[src/rtl/uart_cmd_decoder_pkg.sv]
`default_nettype none
// ============================================================================
// Module      : uart_cmd_decoder_pkg
// Description : Shared UART parameters. Holds the receiver defaults, the
//               command-decoder FSM encoding, the error codes and the frame
//               start marker.
// Revision    : 1.0 - initial release
// ============================================================================
package uart_cmd_decoder_pkg;

    // Receiver and config-bus defaults
    localparam int         C_UART_DATABITS_DEFAULT  = 8;
    localparam int         C_CFG_ADDR_W_DEFAULT     = 4;
    localparam int         C_CFG_DATA_W_DEFAULT     = 8;
    localparam int         C_TIMEOUT_CYCLES_DEFAULT = 100000;

    // Frame start marker
    localparam logic [7:0] C_SYNC_BYTE_DEFAULT      = 8'hA5;

    // Command decoder FSM encoding
    typedef enum logic [2:0] {
        ST_IDLE = 3'd0,
        ST_ADDR = 3'd1,
        ST_DATA = 3'd2,
        ST_CHK  = 3'd3,
        ST_SEND = 3'd4
    } dec_state_t;

    // Error codes reported on err_code
    typedef logic [2:0] err_code_t;
    localparam err_code_t C_ERR_NONE     = 3'd0;
    localparam err_code_t C_ERR_LINE     = 3'd1;
    localparam err_code_t C_ERR_CHECKSUM = 3'd2;
    localparam err_code_t C_ERR_TIMEOUT  = 3'd3;
    localparam err_code_t C_ERR_OVERRUN  = 3'd4;
    localparam err_code_t C_ERR_BAD_ADDR = 3'd5;

    // Saturating increment for the 8-bit error counter
    function automatic logic [7:0] sat_inc8(input logic [7:0] value);
        return (value == 8'hFF) ? value : value + 8'd1;
    endfunction

endpackage
`default_nettype wire

[src/rtl/uart_cmd_decoder_if.sv]
`default_nettype none
// ============================================================================
// Module      : uart_cmd_decoder_if
// Description : Receiver-side byte stream, config bus and error reporting
//               signals of the UART command decoder. The decoder uses the
//               master modport; its environment uses the slave modport.
// Revision    : 1.0 - initial release
// ============================================================================
interface uart_cmd_decoder_if
    import uart_cmd_decoder_pkg::*;
#(
    parameter int WIDTH_DATABITS    = C_UART_DATABITS_DEFAULT,
    parameter int WIDTH_CONFIG_ADDR = C_CFG_ADDR_W_DEFAULT,
    parameter int WIDTH_CONFIG_DATA = C_CFG_DATA_W_DEFAULT
);

    // UART receiver side
    logic [WIDTH_DATABITS-1:0]    rx_data;
    logic                         rx_valid;
    logic                         rx_error;

    // Config bus
    logic [WIDTH_CONFIG_ADDR-1:0] c_addr;
    logic [WIDTH_CONFIG_DATA-1:0] c_data;
    logic                         c_valid;
    logic                         c_ready;

    // Error reporting
    logic [2:0]                   err_code;
    logic                         err_valid;
    logic [7:0]                   err_count;

    modport master (
        input  rx_data, rx_valid, rx_error, c_ready,
        output c_addr, c_data, c_valid, err_code, err_valid, err_count
    );

    modport slave (
        output rx_data, rx_valid, rx_error, c_ready,
        input  c_addr, c_data, c_valid, err_code, err_valid, err_count
    );

endinterface
`default_nettype wire

[src/rtl/uart_gap_timer.sv]
`default_nettype none
// ============================================================================
// Module      : uart_gap_timer
// Description : Inter-byte gap counter. Counts enabled cycles since the last
//               clear and flags expiry once TIMEOUT_CYCLES-1 is reached.
// Revision    : 1.0 - initial release
// ============================================================================
module uart_gap_timer #(
    parameter int TIMEOUT_CYCLES = 100000
) (
    input  wire logic clk,
    input  wire logic rst,
    input  wire logic clear,
    input  wire logic enable,
    output logic      expired
);

    localparam int                 C_CNT_W = (TIMEOUT_CYCLES > 1) ? $clog2(TIMEOUT_CYCLES) : 1;
    localparam logic [C_CNT_W-1:0] C_LAST  = C_CNT_W'(TIMEOUT_CYCLES - 1);
    localparam logic [C_CNT_W-1:0] C_ONE   = C_CNT_W'(1);

    logic [C_CNT_W-1:0] r_count;

    // Counter is held at zero while disabled or cleared and stops at the last value
    always_ff @(posedge clk) begin
        if (rst || clear || !enable) begin
            r_count <= '0;
        end else if (r_count != C_LAST) begin
            r_count <= r_count + C_ONE;
        end
    end

    assign expired = enable && (r_count == C_LAST);

endmodule
`default_nettype wire

[src/rtl/uart_cmd_decoder.sv]
`default_nettype none
// ============================================================================
// Module      : uart_cmd_decoder
// Description : Decodes SYNC/ADDR/DATA/CHK frames from a UART receiver into
//               config-bus writes, reporting line, checksum, timeout,
//               overrun and bad-address errors with a saturating counter.
// Revision    : 1.0 - initial release
// ============================================================================
module uart_cmd_decoder
    import uart_cmd_decoder_pkg::*;
#(
    parameter int                        WIDTH_DATABITS    = C_UART_DATABITS_DEFAULT,
    parameter int                        WIDTH_CONFIG_ADDR = C_CFG_ADDR_W_DEFAULT,
    parameter int                        WIDTH_CONFIG_DATA = C_CFG_DATA_W_DEFAULT,
    parameter logic [WIDTH_DATABITS-1:0] SYNC_BYTE         = WIDTH_DATABITS'(C_SYNC_BYTE_DEFAULT),
    parameter int                        TIMEOUT_CYCLES    = C_TIMEOUT_CYCLES_DEFAULT
) (
    input wire logic              clk,
    input wire logic              rst,
    uart_cmd_decoder_if.master    bus
);

    dec_state_t                   r_state;
    dec_state_t                   w_state_nxt;

    logic [WIDTH_DATABITS-1:0]    r_addr_byte;
    logic [WIDTH_DATABITS-1:0]    r_data_byte;

    logic                         w_in_frame;
    logic                         w_byte;
    logic                         w_line_err;
    logic                         w_timer_clear;
    logic                         w_timer_expired;
    logic                         w_timeout;
    logic                         w_chk_ok;
    logic                         w_addr_ok;

    logic                         w_err_fire;
    err_code_t                    w_err_code;
    logic                         w_load_tx;

    logic                         r_c_valid;
    logic [WIDTH_CONFIG_ADDR-1:0] r_c_addr;
    logic [WIDTH_CONFIG_DATA-1:0] r_c_data;
    logic                         r_err_valid;
    err_code_t                    r_err_code;
    logic [7:0]                   r_err_count;

    // A line error masks a byte delivered in the same cycle
    assign w_line_err = bus.rx_error;
    assign w_byte     = bus.rx_valid && !bus.rx_error;

    assign w_in_frame = (r_state == ST_ADDR) || (r_state == ST_DATA) || (r_state == ST_CHK);

    // Any receiver activity restarts the gap; outside a frame the counter idles at zero
    assign w_timer_clear = !w_in_frame || bus.rx_valid || bus.rx_error;

    uart_gap_timer #(
        .TIMEOUT_CYCLES (TIMEOUT_CYCLES)
    ) u_gap_timer (
        .clk     (clk),
        .rst     (rst),
        .clear   (w_timer_clear),
        .enable  (w_in_frame),
        .expired (w_timer_expired)
    );

    // A byte arriving on the expiry cycle still counts, so only a silent cycle times out
    assign w_timeout = w_timer_expired && !bus.rx_valid && !bus.rx_error;

    assign w_chk_ok  = (bus.rx_data == (r_addr_byte ^ r_data_byte));
    assign w_addr_ok = ((r_addr_byte >> WIDTH_CONFIG_ADDR) == '0);

    // FSM state register
    always_ff @(posedge clk) begin
        if (rst) begin
            r_state <= ST_IDLE;
        end else begin
            r_state <= w_state_nxt;
        end
    end

    // Next-state, error detection and transaction load decode
    always_comb begin
        w_state_nxt = r_state;
        w_err_fire  = 1'b0;
        w_err_code  = C_ERR_NONE;
        w_load_tx   = 1'b0;

        case (r_state)
            ST_IDLE: begin
                if (w_line_err) begin
                    w_err_fire = 1'b1;
                    w_err_code = C_ERR_LINE;
                end else if (w_byte && (bus.rx_data == SYNC_BYTE)) begin
                    w_state_nxt = ST_ADDR;
                end
            end

            ST_ADDR, ST_DATA: begin
                if (w_line_err) begin
                    w_err_fire  = 1'b1;
                    w_err_code  = C_ERR_LINE;
                    w_state_nxt = ST_IDLE;
                end else if (w_byte) begin
                    w_state_nxt = (r_state == ST_ADDR) ? ST_DATA : ST_CHK;
                end else if (w_timeout) begin
                    w_err_fire  = 1'b1;
                    w_err_code  = C_ERR_TIMEOUT;
                    w_state_nxt = ST_IDLE;
                end
            end

            ST_CHK: begin
                if (w_line_err) begin
                    w_err_fire  = 1'b1;
                    w_err_code  = C_ERR_LINE;
                    w_state_nxt = ST_IDLE;
                end else if (w_byte) begin
                    // Checksum failure outranks an out-of-range address
                    if (!w_chk_ok) begin
                        w_err_fire  = 1'b1;
                        w_err_code  = C_ERR_CHECKSUM;
                        w_state_nxt = ST_IDLE;
                    end else if (!w_addr_ok) begin
                        w_err_fire  = 1'b1;
                        w_err_code  = C_ERR_BAD_ADDR;
                        w_state_nxt = ST_IDLE;
                    end else begin
                        w_load_tx   = 1'b1;
                        w_state_nxt = ST_SEND;
                    end
                end else if (w_timeout) begin
                    w_err_fire  = 1'b1;
                    w_err_code  = C_ERR_TIMEOUT;
                    w_state_nxt = ST_IDLE;
                end
            end

            ST_SEND: begin
                // Receiver events are reported but never abort a pending write
                if (w_line_err) begin
                    w_err_fire = 1'b1;
                    w_err_code = C_ERR_LINE;
                end else if (bus.rx_valid) begin
                    w_err_fire = 1'b1;
                    w_err_code = C_ERR_OVERRUN;
                end
                if (r_c_valid && bus.c_ready) begin
                    w_state_nxt = ST_IDLE;
                end
            end

            default: begin
                w_state_nxt = ST_IDLE;
            end
        endcase
    end

    // Capture the address and data bytes as the frame advances
    always_ff @(posedge clk) begin
        if (rst) begin
            r_addr_byte <= '0;
            r_data_byte <= '0;
        end else begin
            if ((r_state == ST_ADDR) && w_byte) begin
                r_addr_byte <= bus.rx_data;
            end
            if ((r_state == ST_DATA) && w_byte) begin
                r_data_byte <= bus.rx_data;
            end
        end
    end

    // Config bus outputs: valid tracks SEND, address/data frozen on entry
    always_ff @(posedge clk) begin
        if (rst) begin
            r_c_valid <= 1'b0;
            r_c_addr  <= '0;
            r_c_data  <= '0;
        end else begin
            r_c_valid <= (w_state_nxt == ST_SEND);
            if (w_load_tx) begin
                r_c_addr <= WIDTH_CONFIG_ADDR'(r_addr_byte);
                r_c_data <= WIDTH_CONFIG_DATA'(r_data_byte);
            end
        end
    end

    // Error strobe, sticky code and saturating count
    always_ff @(posedge clk) begin
        if (rst) begin
            r_err_valid <= 1'b0;
            r_err_code  <= C_ERR_NONE;
            r_err_count <= 8'd0;
        end else begin
            r_err_valid <= w_err_fire;
            if (w_err_fire) begin
                r_err_code  <= w_err_code;
                r_err_count <= sat_inc8(r_err_count);
            end
        end
    end

    assign bus.c_valid   = r_c_valid;
    assign bus.c_addr    = r_c_addr;
    assign bus.c_data    = r_c_data;
    assign bus.err_valid = r_err_valid;
    assign bus.err_code  = r_err_code;
    assign bus.err_count = r_err_count;

endmodule
`default_nettype wire

[src/flat_wrapper.sv]
// flat-port wrapper written by rule: the top's interface ports become plain ports
module uart_cmd_decoder_flat import uart_cmd_decoder_pkg::*;
#(
    parameter int                        WIDTH_DATABITS    = C_UART_DATABITS_DEFAULT,
    parameter int                        WIDTH_CONFIG_ADDR = C_CFG_ADDR_W_DEFAULT,
    parameter int                        WIDTH_CONFIG_DATA = C_CFG_DATA_W_DEFAULT,
    parameter logic [WIDTH_DATABITS-1:0] SYNC_BYTE         = WIDTH_DATABITS'(C_SYNC_BYTE_DEFAULT),
    parameter int                        TIMEOUT_CYCLES    = C_TIMEOUT_CYCLES_DEFAULT
)
  (clk, rst, bus_rx_data, bus_rx_valid, bus_rx_error, bus_c_ready, bus_c_addr, bus_c_data, bus_c_valid, bus_err_code, bus_err_valid, bus_err_count);
  uart_cmd_decoder_if #(.WIDTH_DATABITS(WIDTH_DATABITS), .WIDTH_CONFIG_ADDR(WIDTH_CONFIG_ADDR), .WIDTH_CONFIG_DATA(WIDTH_CONFIG_DATA)) bus_i ();
  input wire logic clk;
  input wire logic rst;
  input wire logic [$bits(bus_i.rx_data)-1:0] bus_rx_data;
  input wire logic [$bits(bus_i.rx_valid)-1:0] bus_rx_valid;
  input wire logic [$bits(bus_i.rx_error)-1:0] bus_rx_error;
  input wire logic [$bits(bus_i.c_ready)-1:0] bus_c_ready;
  output wire logic [$bits(bus_i.c_addr)-1:0] bus_c_addr;
  output wire logic [$bits(bus_i.c_data)-1:0] bus_c_data;
  output wire logic [$bits(bus_i.c_valid)-1:0] bus_c_valid;
  output wire logic [$bits(bus_i.err_code)-1:0] bus_err_code;
  output wire logic [$bits(bus_i.err_valid)-1:0] bus_err_valid;
  output wire logic [$bits(bus_i.err_count)-1:0] bus_err_count;
  assign bus_i.rx_data = bus_rx_data;
  assign bus_i.rx_valid = bus_rx_valid;
  assign bus_i.rx_error = bus_rx_error;
  assign bus_i.c_ready = bus_c_ready;
  assign bus_c_addr = bus_i.c_addr;
  assign bus_c_data = bus_i.c_data;
  assign bus_c_valid = bus_i.c_valid;
  assign bus_err_code = bus_i.err_code;
  assign bus_err_valid = bus_i.err_valid;
  assign bus_err_count = bus_i.err_count;
  uart_cmd_decoder #(.WIDTH_DATABITS(WIDTH_DATABITS), .WIDTH_CONFIG_ADDR(WIDTH_CONFIG_ADDR), .WIDTH_CONFIG_DATA(WIDTH_CONFIG_DATA), .SYNC_BYTE(SYNC_BYTE), .TIMEOUT_CYCLES(TIMEOUT_CYCLES)) u_core (.clk(clk), .rst(rst), .bus(bus_i));
endmodule
[config.mk]
export PLATFORM = ihp-sg13g2
export DESIGN_NAME = uart_cmd_decoder_flat
export DESIGN_NICKNAME = d
export VERILOG_FILES = /design/src/rtl/uart_cmd_decoder_pkg.sv /design/src/rtl/uart_cmd_decoder_if.sv /design/src/rtl/uart_gap_timer.sv /design/src/rtl/uart_cmd_decoder.sv /design/src/flat_wrapper.sv
export SDC_FILE = /design/constraint.sdc
export NUM_CORES = 1
export LEC_CHECK = 0
export ABC_AREA = 1
export BUFFER_PORTS_ARGS = -buffer_cell sg13g2_buf_4
export CAP_MARGIN = 25
export CORE_UTILIZATION = 44
export DETAILED_ROUTE_END_ITERATION = 10
export PLACE_DENSITY = 0.64
export SLEW_MARGIN = 30
export SYNTH_ARGS = -nofsm -noshare
export SYNTH_HDL_FRONTEND = slang
export SYNTH_SLANG_ARGS = --single-unit
[constraint.sdc]
create_clock -name clk -period 4.3 [get_ports clk]
set_input_delay 0 -clock clk [delete_from_list [all_inputs] [get_ports clk]]
set_output_delay 0 -clock clk [all_outputs]
set_load 0.05 [all_outputs]
Word-level counts from Yosys, hierarchy flattened. Index checks and enable logic that the tools add are counted. Widths: inputs -> output; s select.

Bits in registers: 61. Latch bits: 0. RAM bits: 0. Memory bits (read-only): 0. Output and inout bits: 25. Memories kept: 0.

Add/sub/neg operators: 2. Multipliers: 0. Divide/modulo/power cells: 0. Order comparisons: 0. Equality and inequality tests: 10. Shift operators: 0. Multiplexer cells: 39. Bitwise gates (word level): 2. Reductions and logical operators: 21.

Operators by type and width (count): $mux 3 (18); $pmux 3 s4 (2); $add 17x1->17 const B (1); $eq 17x17->1 const B (1); $mux 1 (17); $ne 17x17->1 const B (1); $eq 8x8->1 const B (2); $add 8x1->8 const B (1); $eq 8x8->1 (1); $logic_and 1x1->1 (8); $logic_not 8->1 (1); $xor 8x8->8 (1); $eq 3x2->1 const B (2); $eq 3x3->1 const B (2); $logic_or 1x1->1 (6); $pmux 1 s4 (1); $eq 3x1->1 const B (1); $logic_not 1->1 (3); $logic_not 3->1 (1); $mux 2 (1); $reduce_and 2->1 (1); $reduce_or 2->1 (1); $not 1->1 (1).

Longest topological paths before layout. Gate-level depths: netlist of the first run.

Depth in word-level cells: 11. Mapped depth: 16. Depth with buffers taken out: 16.

Cells and area by module. A second synthesis of the first run with hierarchy kept.

Cells, all modules: 377. Area, all modules: 5639.1 um^2.

Modules (own cells, without submodules): uart_cmd_decoder (times used 1, cells each 278, area each 4098.7 um^2); uart_gap_timer (times used 1, cells each 99, area each 1540.4 um^2).

Worst setup path before layout of the first run. No wires, ideal clock.

Path type: flip-flop to flip-flop. From: register u_core.r_err_count[0] (netlist: u_core.bus.err_count[0]). To: register u_core.r_err_count[5] (netlist: u_core.bus.err_count[5]). Setup time: 0.126 ns. Data arrival time: 1.342 ns. Data required time: 4.174 ns. Slack: 2.831 ns. Cell stages (with the launch flop): 11. Buffers on the path: 0. Period minus slack after synthesis: 1.469 ns. Path through: dfrbpq_1 > nand2_1 > nor2b_1 > nand2_1 > nor2b_1 > nand2_1 > nor2b_1 > nand2_1 > nand2_1 > nand2_1 > a21oi_1.

Word-level cells in the longest chain between the ends: 3.

RTL lines: from (decl) (line uart_cmd_decoder.sv:47) `logic [7:0] r_err_count;`; from (signal assigned) (line uart_cmd_decoder.sv:200) `r_err_count <= sat_inc8(r_err_count);`; branches (longest 3 deep; another with $add 8x1->8).

Several ways; the timed one is not identified. A chain may end at the register's enable or synchronous reset.

Final worst setup path of the first run.
From: register u_core.r_addr_byte[4]. To: register u_core.r_c_data[3] (netlist: u_core.bus.c_data[3]).

Word-level cells in the longest chain between the ends: 6.

RTL lines: from (decl) (line uart_cmd_decoder.sv:26) `logic [WIDTH_DATABITS-1:0] r_addr_byte;`; from (signal assigned) (line uart_cmd_decoder.sv:167) `r_addr_byte <= bus.rx_data;`; $xor 8x8->8 / $logic_not 8->1 (equally long branches) (line uart_cmd_decoder.sv:71, uart_cmd_decoder.sv:72); $eq 8x8->1 / $mux 1 (equally long branches) (line uart_cmd_decoder.sv:71, uart_cmd_decoder.sv:125); $mux 1 * (line uart_cmd_decoder.sv:121) `if (!w_chk_ok) begin`; $mux 1 * (line uart_cmd_decoder.sv:119) `end else if (w_byte) begin`; $mux 1 * (line uart_cmd_decoder.sv:115) `if (w_line_err) begin`; $mux 1 * (line uart_cmd_decoder.sv:90) `case (r_state)`; to (signal assigned) (line uart_cmd_decoder.sv:185) `r_c_data <= WIDTH_CONFIG_DATA'(r_data_byte);`; to (decl) (line uart_cmd_decoder.sv:44) `logic [WIDTH_CONFIG_DATA-1:0] r_c_data;`.

Every way passes the cells marked *; elsewhere a longest branch is shown, timed or not.

==> impl_metrics.tcl, run 1 <==
set metrics [dict create \
    routabilityCongestion 0.4652 \
    row_count 29 \
    worstSetupStartpointType "flip-flop" \
    n_antenna_cell 0 \
    critical_path_class "flip-flop to flip-flop" \
    grt_usage 0.06496 \
    nets 497 \
    ys_ff_latch 60 \
    nFillCells 685 \
    p_leak_nw 351.5 \
    peakVddDrop_v 0.004142 \
    power_density_nw_per_um2 177.1 \
    finClkSkew_ns 0.006350 \
    period_share 0.3916 \
    rsz0062_at_grt "false" \
    clock_tree.buffer_depth 2 \
    min_to "u_core.bus.err_count[2]" \
    syn_avg_cell_area_sq_um 15.52 \
    period_needed_ns 1.684 \
    clk_pin_slew_worst_paths_ns 0.03 \
    finalSetupTns_ns 0 \
    multiInputGateArea_sq_um 2215 \
    min_from "rst" \
    wl_per_cell_microns 18.86 \
    setup_violations 0 \
    arrival_ns 1.89 \
    firstDrtPassIters 5 \
    drtIter0Drc 132 \
    via_per_inst 5.202 \
    core_sq_um 12150 \
    dp_hpwl_mm 6.994 \
    violations "fanout limit" \
    final_hold_viol_count 0 \
    ff2ff_setup_slack_ns 2.62 \
    netlist_instances 352 \
    num_vias 2528 \
    grt_pass1_vias 2675 \
    seq_area_sq_um 2939 \
    synth_area_sq_um 5463 \
    io_pins 38 \
    wl_mm 9.167 \
    yosysWarnings 1 \
    start_util 0.4495 \
    reg2reg_from "u_core.r_addr_byte[4]" \
    portBuffers 37 \
    crit_required_ns 4.50 \
    grt_max_degree 17 \
    die_width_microns 146.4 \
    overflow 0 \
    numCtsBuffers 17 \
    worstHoldPathCells 3 \
    drive_gt1_frac 0.1420 \
    drc_errors 0 \
    maxCapViolCount 0 \
    critical_path.max_fanout 8 \
    clk_latency_ns 0.33 \
    r2r-end "u_core.bus.c_data[3]" \
    tapCellCount 0 \
    antenna_left 0 \
    reg2regPathDepth 14 \
    fmax_mhz 593.9 \
    layout_common_cells "dfrbpq_1, tiehi, a21oi_1" \
    drv_fanout 1 \
    tightestPinTransition_ns 0.2408 \
    hold_path_class "primary input to flip-flop" \
    ys_seq_area_frac 0.5380 \
    die_height_microns 146.4 \
    max-slew-margin-rel 0.9040 \
    drv_slew 0 \
    syn_to_final_growth_pct 29.49 \
    end_kind "flip-flop" \
    antenna_found_initial 0 \
    cts.htree.levels 4 \
    clock-sinks 60 \
    root_buffer "buf_4" \
    status "finished with violations" \
    grt_pass1_wl_mm 15.79 \
    die_area_sq_um 21440 \
    finish.utilization 0.5820 \
    synth_cell_types 21 \
    cts_tree "built" \
]
[through the flow]
| stage | total power [mW] | hold WS [ns] | instances | worst slack (ns) | instance area [sq um] |
|---|---|---|---|---|---|
| final | 1.253 | 0.1878 | 486 | 2.616 | 7074 |
| after floorplan | 0.7909 | 0.05272 | 411 | 2.831 | 5891 |
| after detailed placement | 0.8079 | 0.1478 | 453 | 2.607 | 6465 |
| after global placement | 0.8076 | 0.1460 | 453 | 2.669 | 6465 |
| after CTS | 1.262 | 0.1764 | 486 | 2.591 | 7074 |
| after global routing | 1.295 | 0.1636 | 486 | 2.404 | 7074 |
[power breakdown]
| part | switching, mW | internal, mW | total (mW) |
|---|---|---|---|
| sequential | 0.00154 | 0.758 | 0.759 |
| combinational | 0.0281 | 0.0207 | 0.0489 |
| clock | 0.162 | 0.282 | 0.445 |
| total | 0.192 | 1.06 | 1.25 |
[registers in the layout, summed over array words and instances, names as in the netlist]
signal,count
u_core.bus.err_count,8
u_core.r_addr_byte,8
u_core.bus.err_valid,1
u_core.u_gap_timer.r_count,17
u_core.bus.err_code,3
u_core.bus.c_addr,4
u_core.bus.c_data,8
u_core.r_data_byte,8
u_core.bus.c_valid,1
u_core.r_state,2
[kinds of logic after synthesis]
logic type                count (synthesis)  share of synthesized area
and+or+nand+nor                         136                     0.2116
AOI/OAI and AO/OA                        80                     0.1328
DFF                                      60                     0.5380
buffers and inverters                    52                    0.05513
xor gates and xnor gates                 23                    0.06111
other                                     1                   0.001328
[how the worst max path moves through the flow]
stage,start,to,slack [ns],cells after the start
floorplan,u_core.bus.err_count[0],u_core.bus.err_count[5],2.83,10
global placement,u_core.r_data_byte[3],u_core.bus.c_data[3],2.67,13
detailed placement,u_core.r_data_byte[3],u_core.bus.c_data[3],2.61,13
CTS,u_core.r_data_byte[3],u_core.bus.c_data[3],2.59,13
global route,u_core.r_addr_byte[4],u_core.bus.c_data[3],2.40,14
finish,u_core.r_addr_byte[4],u_core.bus.c_data[3],2.62,14
[worst max-delay path, cell delays in order, from the launching register on]
cell	delay [ns]
dfrbpq_1	0.21
xor2_1	0.13
nand2_1	0.06
nand2_1	0.04
nand2_1	0.05
nor2_1	0.07
nand2_1	0.09
nand2_1	0.05
nand2_1	0.07
inv_1	0.10
buf_1	0.15
buf_1	0.19
buf_1	0.19
o21ai_1	0.09
a21oi_1	0.07
[metal layers]
metal	wire length, microns	track usage	vias up
Metal5	0	0	-
Metal4	74	0	0
Metal3	3858	0.09995	20
Metal2	5234	0.1682	1101
Metal1	-	-	1407
[area by class of cell]
| class | instances | share of cell area |
|---|---|---|
| tie cells | 60 | 0.06155 |
| repair buffers | 64 | 0.1190 |
| inverters | 42 | 0.03232 |
| flip-flops and latches | 60 | 0.4155 |
| multi-input cells | 239 | 0.3132 |
| clock buffers | 17 | 0.05540 |
| clock inverters | 4 | 0.003078 |
[cell usage after synthesis, drive strengths merged]
library cell / n / share of area
nor2: 35 / 0.050
and2: 2 / 0.0033
o21ai: 32 / 0.053
inv: 42 / 0.042
xor2: 4 / 0.011
nand2b: 1 / 0.0017
nor4: 1 / 0.0020
nor3: 22 / 0.038
xnor2: 19 / 0.050
buf: 10 / 0.013
dfrbpq: 60 / 0.54
nand2: 45 / 0.064
nor2b: 11 / 0.020
nand3: 15 / 0.025
nand4: 4 / 0.0080
a21oi: 48 / 0.080
tiehi: 1 / 0.0013
[timing repair]
item                                   CTS  global route
resized for setup                        0             0
hold buffers                            12             0
setup buffers                            0             0
endpoints found under the hold margin   25             0
No activity file was read; power rests on OpenSTA's default activity.
==> run 2: changes to the inputs <==
==> constraint.sdc (replaced) <==
create_clock -name clk -period 1.58 [get_ports clk]
set_input_delay 0 -clock clk [delete_from_list [all_inputs] [get_ports clk]]
set_output_delay 0 -clock clk [all_outputs]
set_load 0.05 [all_outputs]
==> run 2 against run 1 <==
The run ends with fanout limit, setup timing unresolved. Final area rose by 6.7%. Worst setup slack got worse by 2.7 ns. Cell count up 12%. Power increased to 2.7 times the previous value. Combinational power rose to 2.7 times the previous value. Highest routed layer is now Metal5. Wire length up 12%.
==> impl_metrics.tcl, run 2 (synthesized netlist as in run 1, its figures left out) <==
set metrics [dict create \
    ff2ff_setup_slack_ns -0.04 \
    wl_per_cell_microns 18.91 \
    final_hold_viol_count 0 \
    n_antenna_cell 0 \
    overflow 0 \
    drc_errors 0 \
    critical_path.max_fanout 5 \
    cp_slowest_cell "dfrbpq_2" \
    clock_tree.buffer_depth 2 \
    multiInputGateArea_sq_um 2246 \
    portBuffers 37 \
    drv_fanout 1 \
    min_from "rst" \
    cp_cell_sequence "nand2_2, nor2b_2, nand2_2, nor2b_2, nand2_2, nor2_2, buf_1, buf_1, buf_1, buf_1, buf_1, buf_1, buf_1, buf_1, buf_1, buf_1, nor2_1, nor3_1" \
    core_sq_um 12150 \
    p_leak_nw 333.1 \
    drive_gt1_frac 0.1547 \
    setup_ws_ns -0.03782 \
    finalNonFillerCells 543 \
    numCtsBuffers 17 \
    critical_path_class "flip-flop to flip-flop" \
    cts.htree.levels 4 \
    die_height_microns 146.4 \
    largest_reg_flops 17 \
    nFillCells 623 \
    clk_latency_ns 0.33 \
    clock-sinks 60 \
    io_pins 38 \
    syn_to_final_growth_pct 38.16 \
    dp_slack_ns 0.06293 \
    tapCellCount 0 \
    drtIter0Drc 139 \
    die_width_microns 146.4 \
    drv_slew 0 \
    layout_commonest_cell "buf_1" \
    period_needed_ns 1.618 \
    grt_pass1_wl_mm 15.23 \
    row_count 29 \
    fmax_mhz 618.1 \
    clk_pin_slew_worst_paths_ns 0.03 \
    grt_max_degree 17 \
    antenna_found_initial 0 \
    regMostFlops "u_core.u_gap_timer.r_count" \
    violations "fanout limit, setup timing" \
    die_area_sq_um 21440 \
    num_vias 2810 \
    status "finished with violations" \
    cp_slowest_stage_delay_ns 0.20 \
    maxCapViolCount 0 \
    reg2reg_from "u_core.u_gap_timer.r_count[0]" \
    firstDrtPassIters 4 \
    dp_hpwl_mm 6.953 \
    crit_required_ns 1.78 \
    finalSetupTns_ns -0.1184 \
    crit_path_start "u_core.u_gap_timer.r_count[0]" \
    via_per_inst 5.175 \
    nets 554 \
    layout_common_cells "buf_1, tiehi, dfrbpq_1" \
    worstSetupStartpointType "flip-flop" \
    tightestPinTransition_ns 0.2413 \
    start_util 0.4495 \
    setup_violations 5 \
    grt_pass1_vias 2611 \
    end_kind "flip-flop" \
    seq_area_sq_um 2943 \
    cts_tree "built" \
    rsz0062_at_grt "true" \
    hold_path_class "primary input to flip-flop" \
    cpMostUsedCell "buf_1" \
    max-slew-margin-rel 0.9038 \
    routabilityCongestion 0.4604 \
    grt_usage 0.06314 \
    root_buffer "buf_4" \
    antenna_left 0 \
    dp_cells 459 \
    peakVddDrop_v 0.008740 \
    period_share 1.024 \
    wl_mm 10.27 \
    arrival_ns 1.82 \
    finClkSkew_ns 0.003257 \
    power_density_nw_per_um2 451.6 \
]
-- run 2: cell count changes in the layout (fill, tap and decap cells not counted), sizes merged --
cell	delta
buf	+57
-- run 2: path summary, 6_finish.rpt --
path / depth (start not counted) / endpoint
setup reg to reg: 18 / u_core.u_gap_timer.r_count[7]
hold / removal: 3 / u_core.bus.err_count[2]
hold reg to reg: 1 / u_core.u_gap_timer.r_count[0]
setup / recovery: 18 / u_core.u_gap_timer.r_count[7]
-- run 2: critical path, delay by kind of cell (launching register included) --
| kind | cells | cell delay [ns] |
|---|---|---|
| buf+inv | 10 | 0.69 |
| simple gates | 8 | 0.59 |
| flops | 1 | 0.20 |
-- run 2: per-stage QoR --
step	utilization	cell area [sq um]	hold slack (ns)	total power [mW]
after floorplan	-	5891	0.05272	2.152
after global placement	0.5371	6528	0.1459	2.198
after detailed placement	0.5371	6528	0.1455	2.199
after CTS	0.5873	7138	0.1648	3.432
after global routing	0.6210	7548	0.1629	3.524
final	0.6210	7548	0.1774	3.409
-- run 2: repair_timing --
item	CTS	global route
gates resized for setup	0	12
hold buffers	12	0
setup endpoints to repair	0	14
endpoints found under the hold margin	24	0
setup buffers	0	51
-- run 2: routing by layer --
metal,track usage,vias to the layer above,wire [microns]
Metal5,0,-,44
Metal2,0.1615,1211,5702
Metal4,0.003023,4,362
Metal1,-,1522,-
Metal3,0.09636,73,4159
-- run 2: area by class of cell --
| type | instances | share of cell area |
|---|---|---|
| Tie cell | 60 | 0.05769 |
| Multi-Input combinational cell | 239 | 0.2976 |
| Sequential cell | 60 | 0.3899 |
| Inverter | 42 | 0.03053 |
| Clock buffer | 17 | 0.05192 |
| Timing Repair Buffer | 121 | 0.1695 |
| Clock inverter | 4 | 0.002885 |
-- run 2: power breakdown --
part	total [mW]	switching [mW]	internal (mW)
Clock	1.21	0.438	0.769
Sequential	2.07	0.00433	2.06
Combinational	0.134	0.0768	0.0574
==> run 3: changes to the inputs <==
--- a/config.mk
+++ b/config.mk
@@ -8,6 +8,7 @@
 export ABC_AREA = 1
 export BUFFER_PORTS_ARGS = -buffer_cell sg13g2_buf_4
 export CAP_MARGIN = 25
+export CORE_MARGIN = 17
 export CORE_UTILIZATION = 44
 export DETAILED_ROUTE_END_ITERATION = 10
 export PLACE_DENSITY = 0.64
==> constraint.sdc (replaced) <==
create_clock -name clk -period 1.58 [get_ports clk]
set_input_delay 0.079 -clock clk [delete_from_list [all_inputs] [get_ports clk]]
set_output_delay 0.079 -clock clk [all_outputs]
set_load 0.05 [all_outputs]
==> run 3 against run 2 <==
The run ends with fanout limit unresolved. Critical path depth shrank 3. Sequential share of layout area increased by 2.0 points. Hold slack got worse by 0.17 ns. Power down 0.67%. Count of clock-buffer cells in the layout stayed put. Fmax increased by 11%. Cell count is 9.0% lower. Clock skew is 0.00069 ns higher. Non-clock buffer count is 49 lower.
==> impl_metrics.tcl, run 3 (synthesized netlist as in run 1, its figures left out) <==
set metrics [dict create \
    finalSetupTns_ns 0 \
    r2r-end "u_core.u_gap_timer.r_count[16]" \
    finalNonFillerCells 494 \
    finClkSkew_ns 0.003950 \
    routabilityCongestion 0.4649 \
    final_hold_viol_count 0 \
    end_kind "flip-flop" \
    topRoutingLayerUsed "Metal4" \
    antenna_left 0 \
    die_area_sq_um 21150 \
    cp_slowest_stage_delay_ns 0.19 \
    cts_tree "built" \
    multiInputGateArea_sq_um 2223 \
    grt_pass1_wl_mm 14.72 \
    wl_metal2_mm 4.746 \
    drv_fanout 1 \
    crit_required_ns 1.79 \
    min_to "u_core.r_state[0]" \
    die_width_microns 145.4 \
    row_count 28 \
    place_area_sq_um 6528 \
    numCtsBuffers 17 \
    wl_metal3_mm 3.944 \
    wl_per_cell_microns 17.91 \
    clock-sinks 60 \
    period_needed_ns 1.461 \
    overflow 0 \
    dp_hpwl_mm 6.815 \
    grt_max_degree 17 \
    max-slew-margin-rel 0.9188 \
    worstSetupStartpointType "flip-flop" \
    largest_reg_flops 17 \
    clock_tree.buffer_depth 2 \
    power_mw 3.386 \
    tapCellCount 0 \
    arrival_ns 1.67 \
    stdcell_area_sq_um 7172 \
    dp_cells 457 \
    drc_errors 0 \
    grt_usage 0.06141 \
    min_from "bus_rx_valid" \
    peakVddDrop_v 0.005311 \
    regMostFlops "u_core.u_gap_timer.r_count" \
    die_height_microns 145.4 \
    clk_latency_ns 0.33 \
    setup_ws_ns 0.1192 \
    seq_area_sq_um 2943 \
    via_per_inst 5.065 \
    wl_mm 8.847 \
    drv_slew 0 \
    reg2regPathDepth 15 \
    violations "fanout limit" \
    rsz0062_at_grt "true" \
    reg2reg_from "u_core.u_gap_timer.r_count[0]" \
    cp_slowest_cell "dfrbpq_2" \
    hold_path_class "primary input to flip-flop" \
    tightestPinTransition_ns 0.2035 \
    portBuffers 37 \
    ff2ff_setup_slack_ns 0.12 \
    layout_common_cells "tiehi, dfrbpq_1, a21oi_1" \
    dp_slack_ns 0.06934 \
    cpMostUsedCell "nand2_2" \
    num_vias 2502 \
    cp_cell_sequence "nand2_2, nor2b_2, nand2_2, nor2b_2, nand2_2, nor2_2, nand2_2, nor2_2, nand2_2, nor2b_2, nand2_2, nor3_2, and2_1, nor2_2, nor2_2" \
    syn_to_final_growth_pct 31.29 \
    power_density_nw_per_um2 472.1 \
    n_antenna_cell 0 \
    maxCapViolCount 0 \
    dr_wl_metal4_microns 155 \
    crit_buf_inv 0 \
    critical_path_class "flip-flop to flip-flop" \
    fmax_mhz 684.6 \
    critical_path.max_fanout 4 \
    worstHoldPathCells 4 \
    period_share 0.9245 \
    p_leak_nw 324.4 \
    cts.htree.levels 4 \
    hold_ws_ns 0.01014 \
    drive_gt1_frac 0.1579 \
    nets 505 \
    status "finished with violations" \
    firstDrtPassIters 4 \
    drtIter0Drc 113 \
    finish.utilization 0.6112 \
    cp_top_family "simple AND/OR/NAND/NOR gates" \
    nFillCells 632 \
    clk_pin_slew_worst_paths_ns 0.03 \
    grt_pass1_vias 2572 \
    io_pins 38 \
    root_buffer "buf_4" \
    layout_commonest_cell "tiehi" \
    setup_violations 0 \
    core_sq_um 11740 \
    antenna_found_initial 0 \
    start_util 0.4655 \
]
## run 3: cell types whose count changed in the layout (fill, tap and decap cells not counted), sizes merged
| cell | delta |
|---|---|
| dlygate4sd3 | -1 |
| buf | -48 |
## run 3: worst max-delay path by stage
stage                                   from                             end  slack (ns)  cells past startpoint
2_1_floorplan        u_core.bus.err_count[0]         u_core.bus.err_count[5]        0.11                     10
3_3_place_gp   u_core.u_gap_timer.r_count[0]  u_core.u_gap_timer.r_count[16]        0.14                     15
3_5_place_dp   u_core.u_gap_timer.r_count[0]  u_core.u_gap_timer.r_count[16]        0.07                     15
4_1_cts        u_core.u_gap_timer.r_count[0]  u_core.u_gap_timer.r_count[16]        0.06                     15
5_1_grt        u_core.u_gap_timer.r_count[0]  u_core.u_gap_timer.r_count[16]       -0.03                     15
6_report       u_core.u_gap_timer.r_count[0]  u_core.u_gap_timer.r_count[16]        0.12                     15
## run 3: power by group
part	internal, mW	total [mW]	switching, mW
Sequential	2.06	2.07	0.00422
Combinational	0.0548	0.130	0.0752
Clock	0.768	1.19	0.420
Total	2.89	3.39	0.500
## run 3: routing by layer
layer,GRT usage,up-vias
Metal5,0,-
Metal4,0.003043,0
Metal3,0.1005,24
Metal2,0.1480,1059
Metal1,-,1419
## run 3: timing repair
action,CTS,global route
gates resized for setup,0,6
setup buffers,0,5
endpoints found under the setup margin,0,17
hold buffers,11,0
endpoints found under the hold margin,20,0
## run 3: area by class of cell
class,instances,area share
clock buffer,17,0.05464
clock inverter,4,0.003036
inverter,42,0.03213
multi-input combinational,239,0.3099
sequential,60,0.4103
tie,60,0.06071
timing repair buffer,72,0.1293
## run 3: worst min-delay path, stage by stage
cell	delay [ns]
buf_4	0.07
nor3_1	0.05
nand3_1	0.04
a21oi_1	0.06
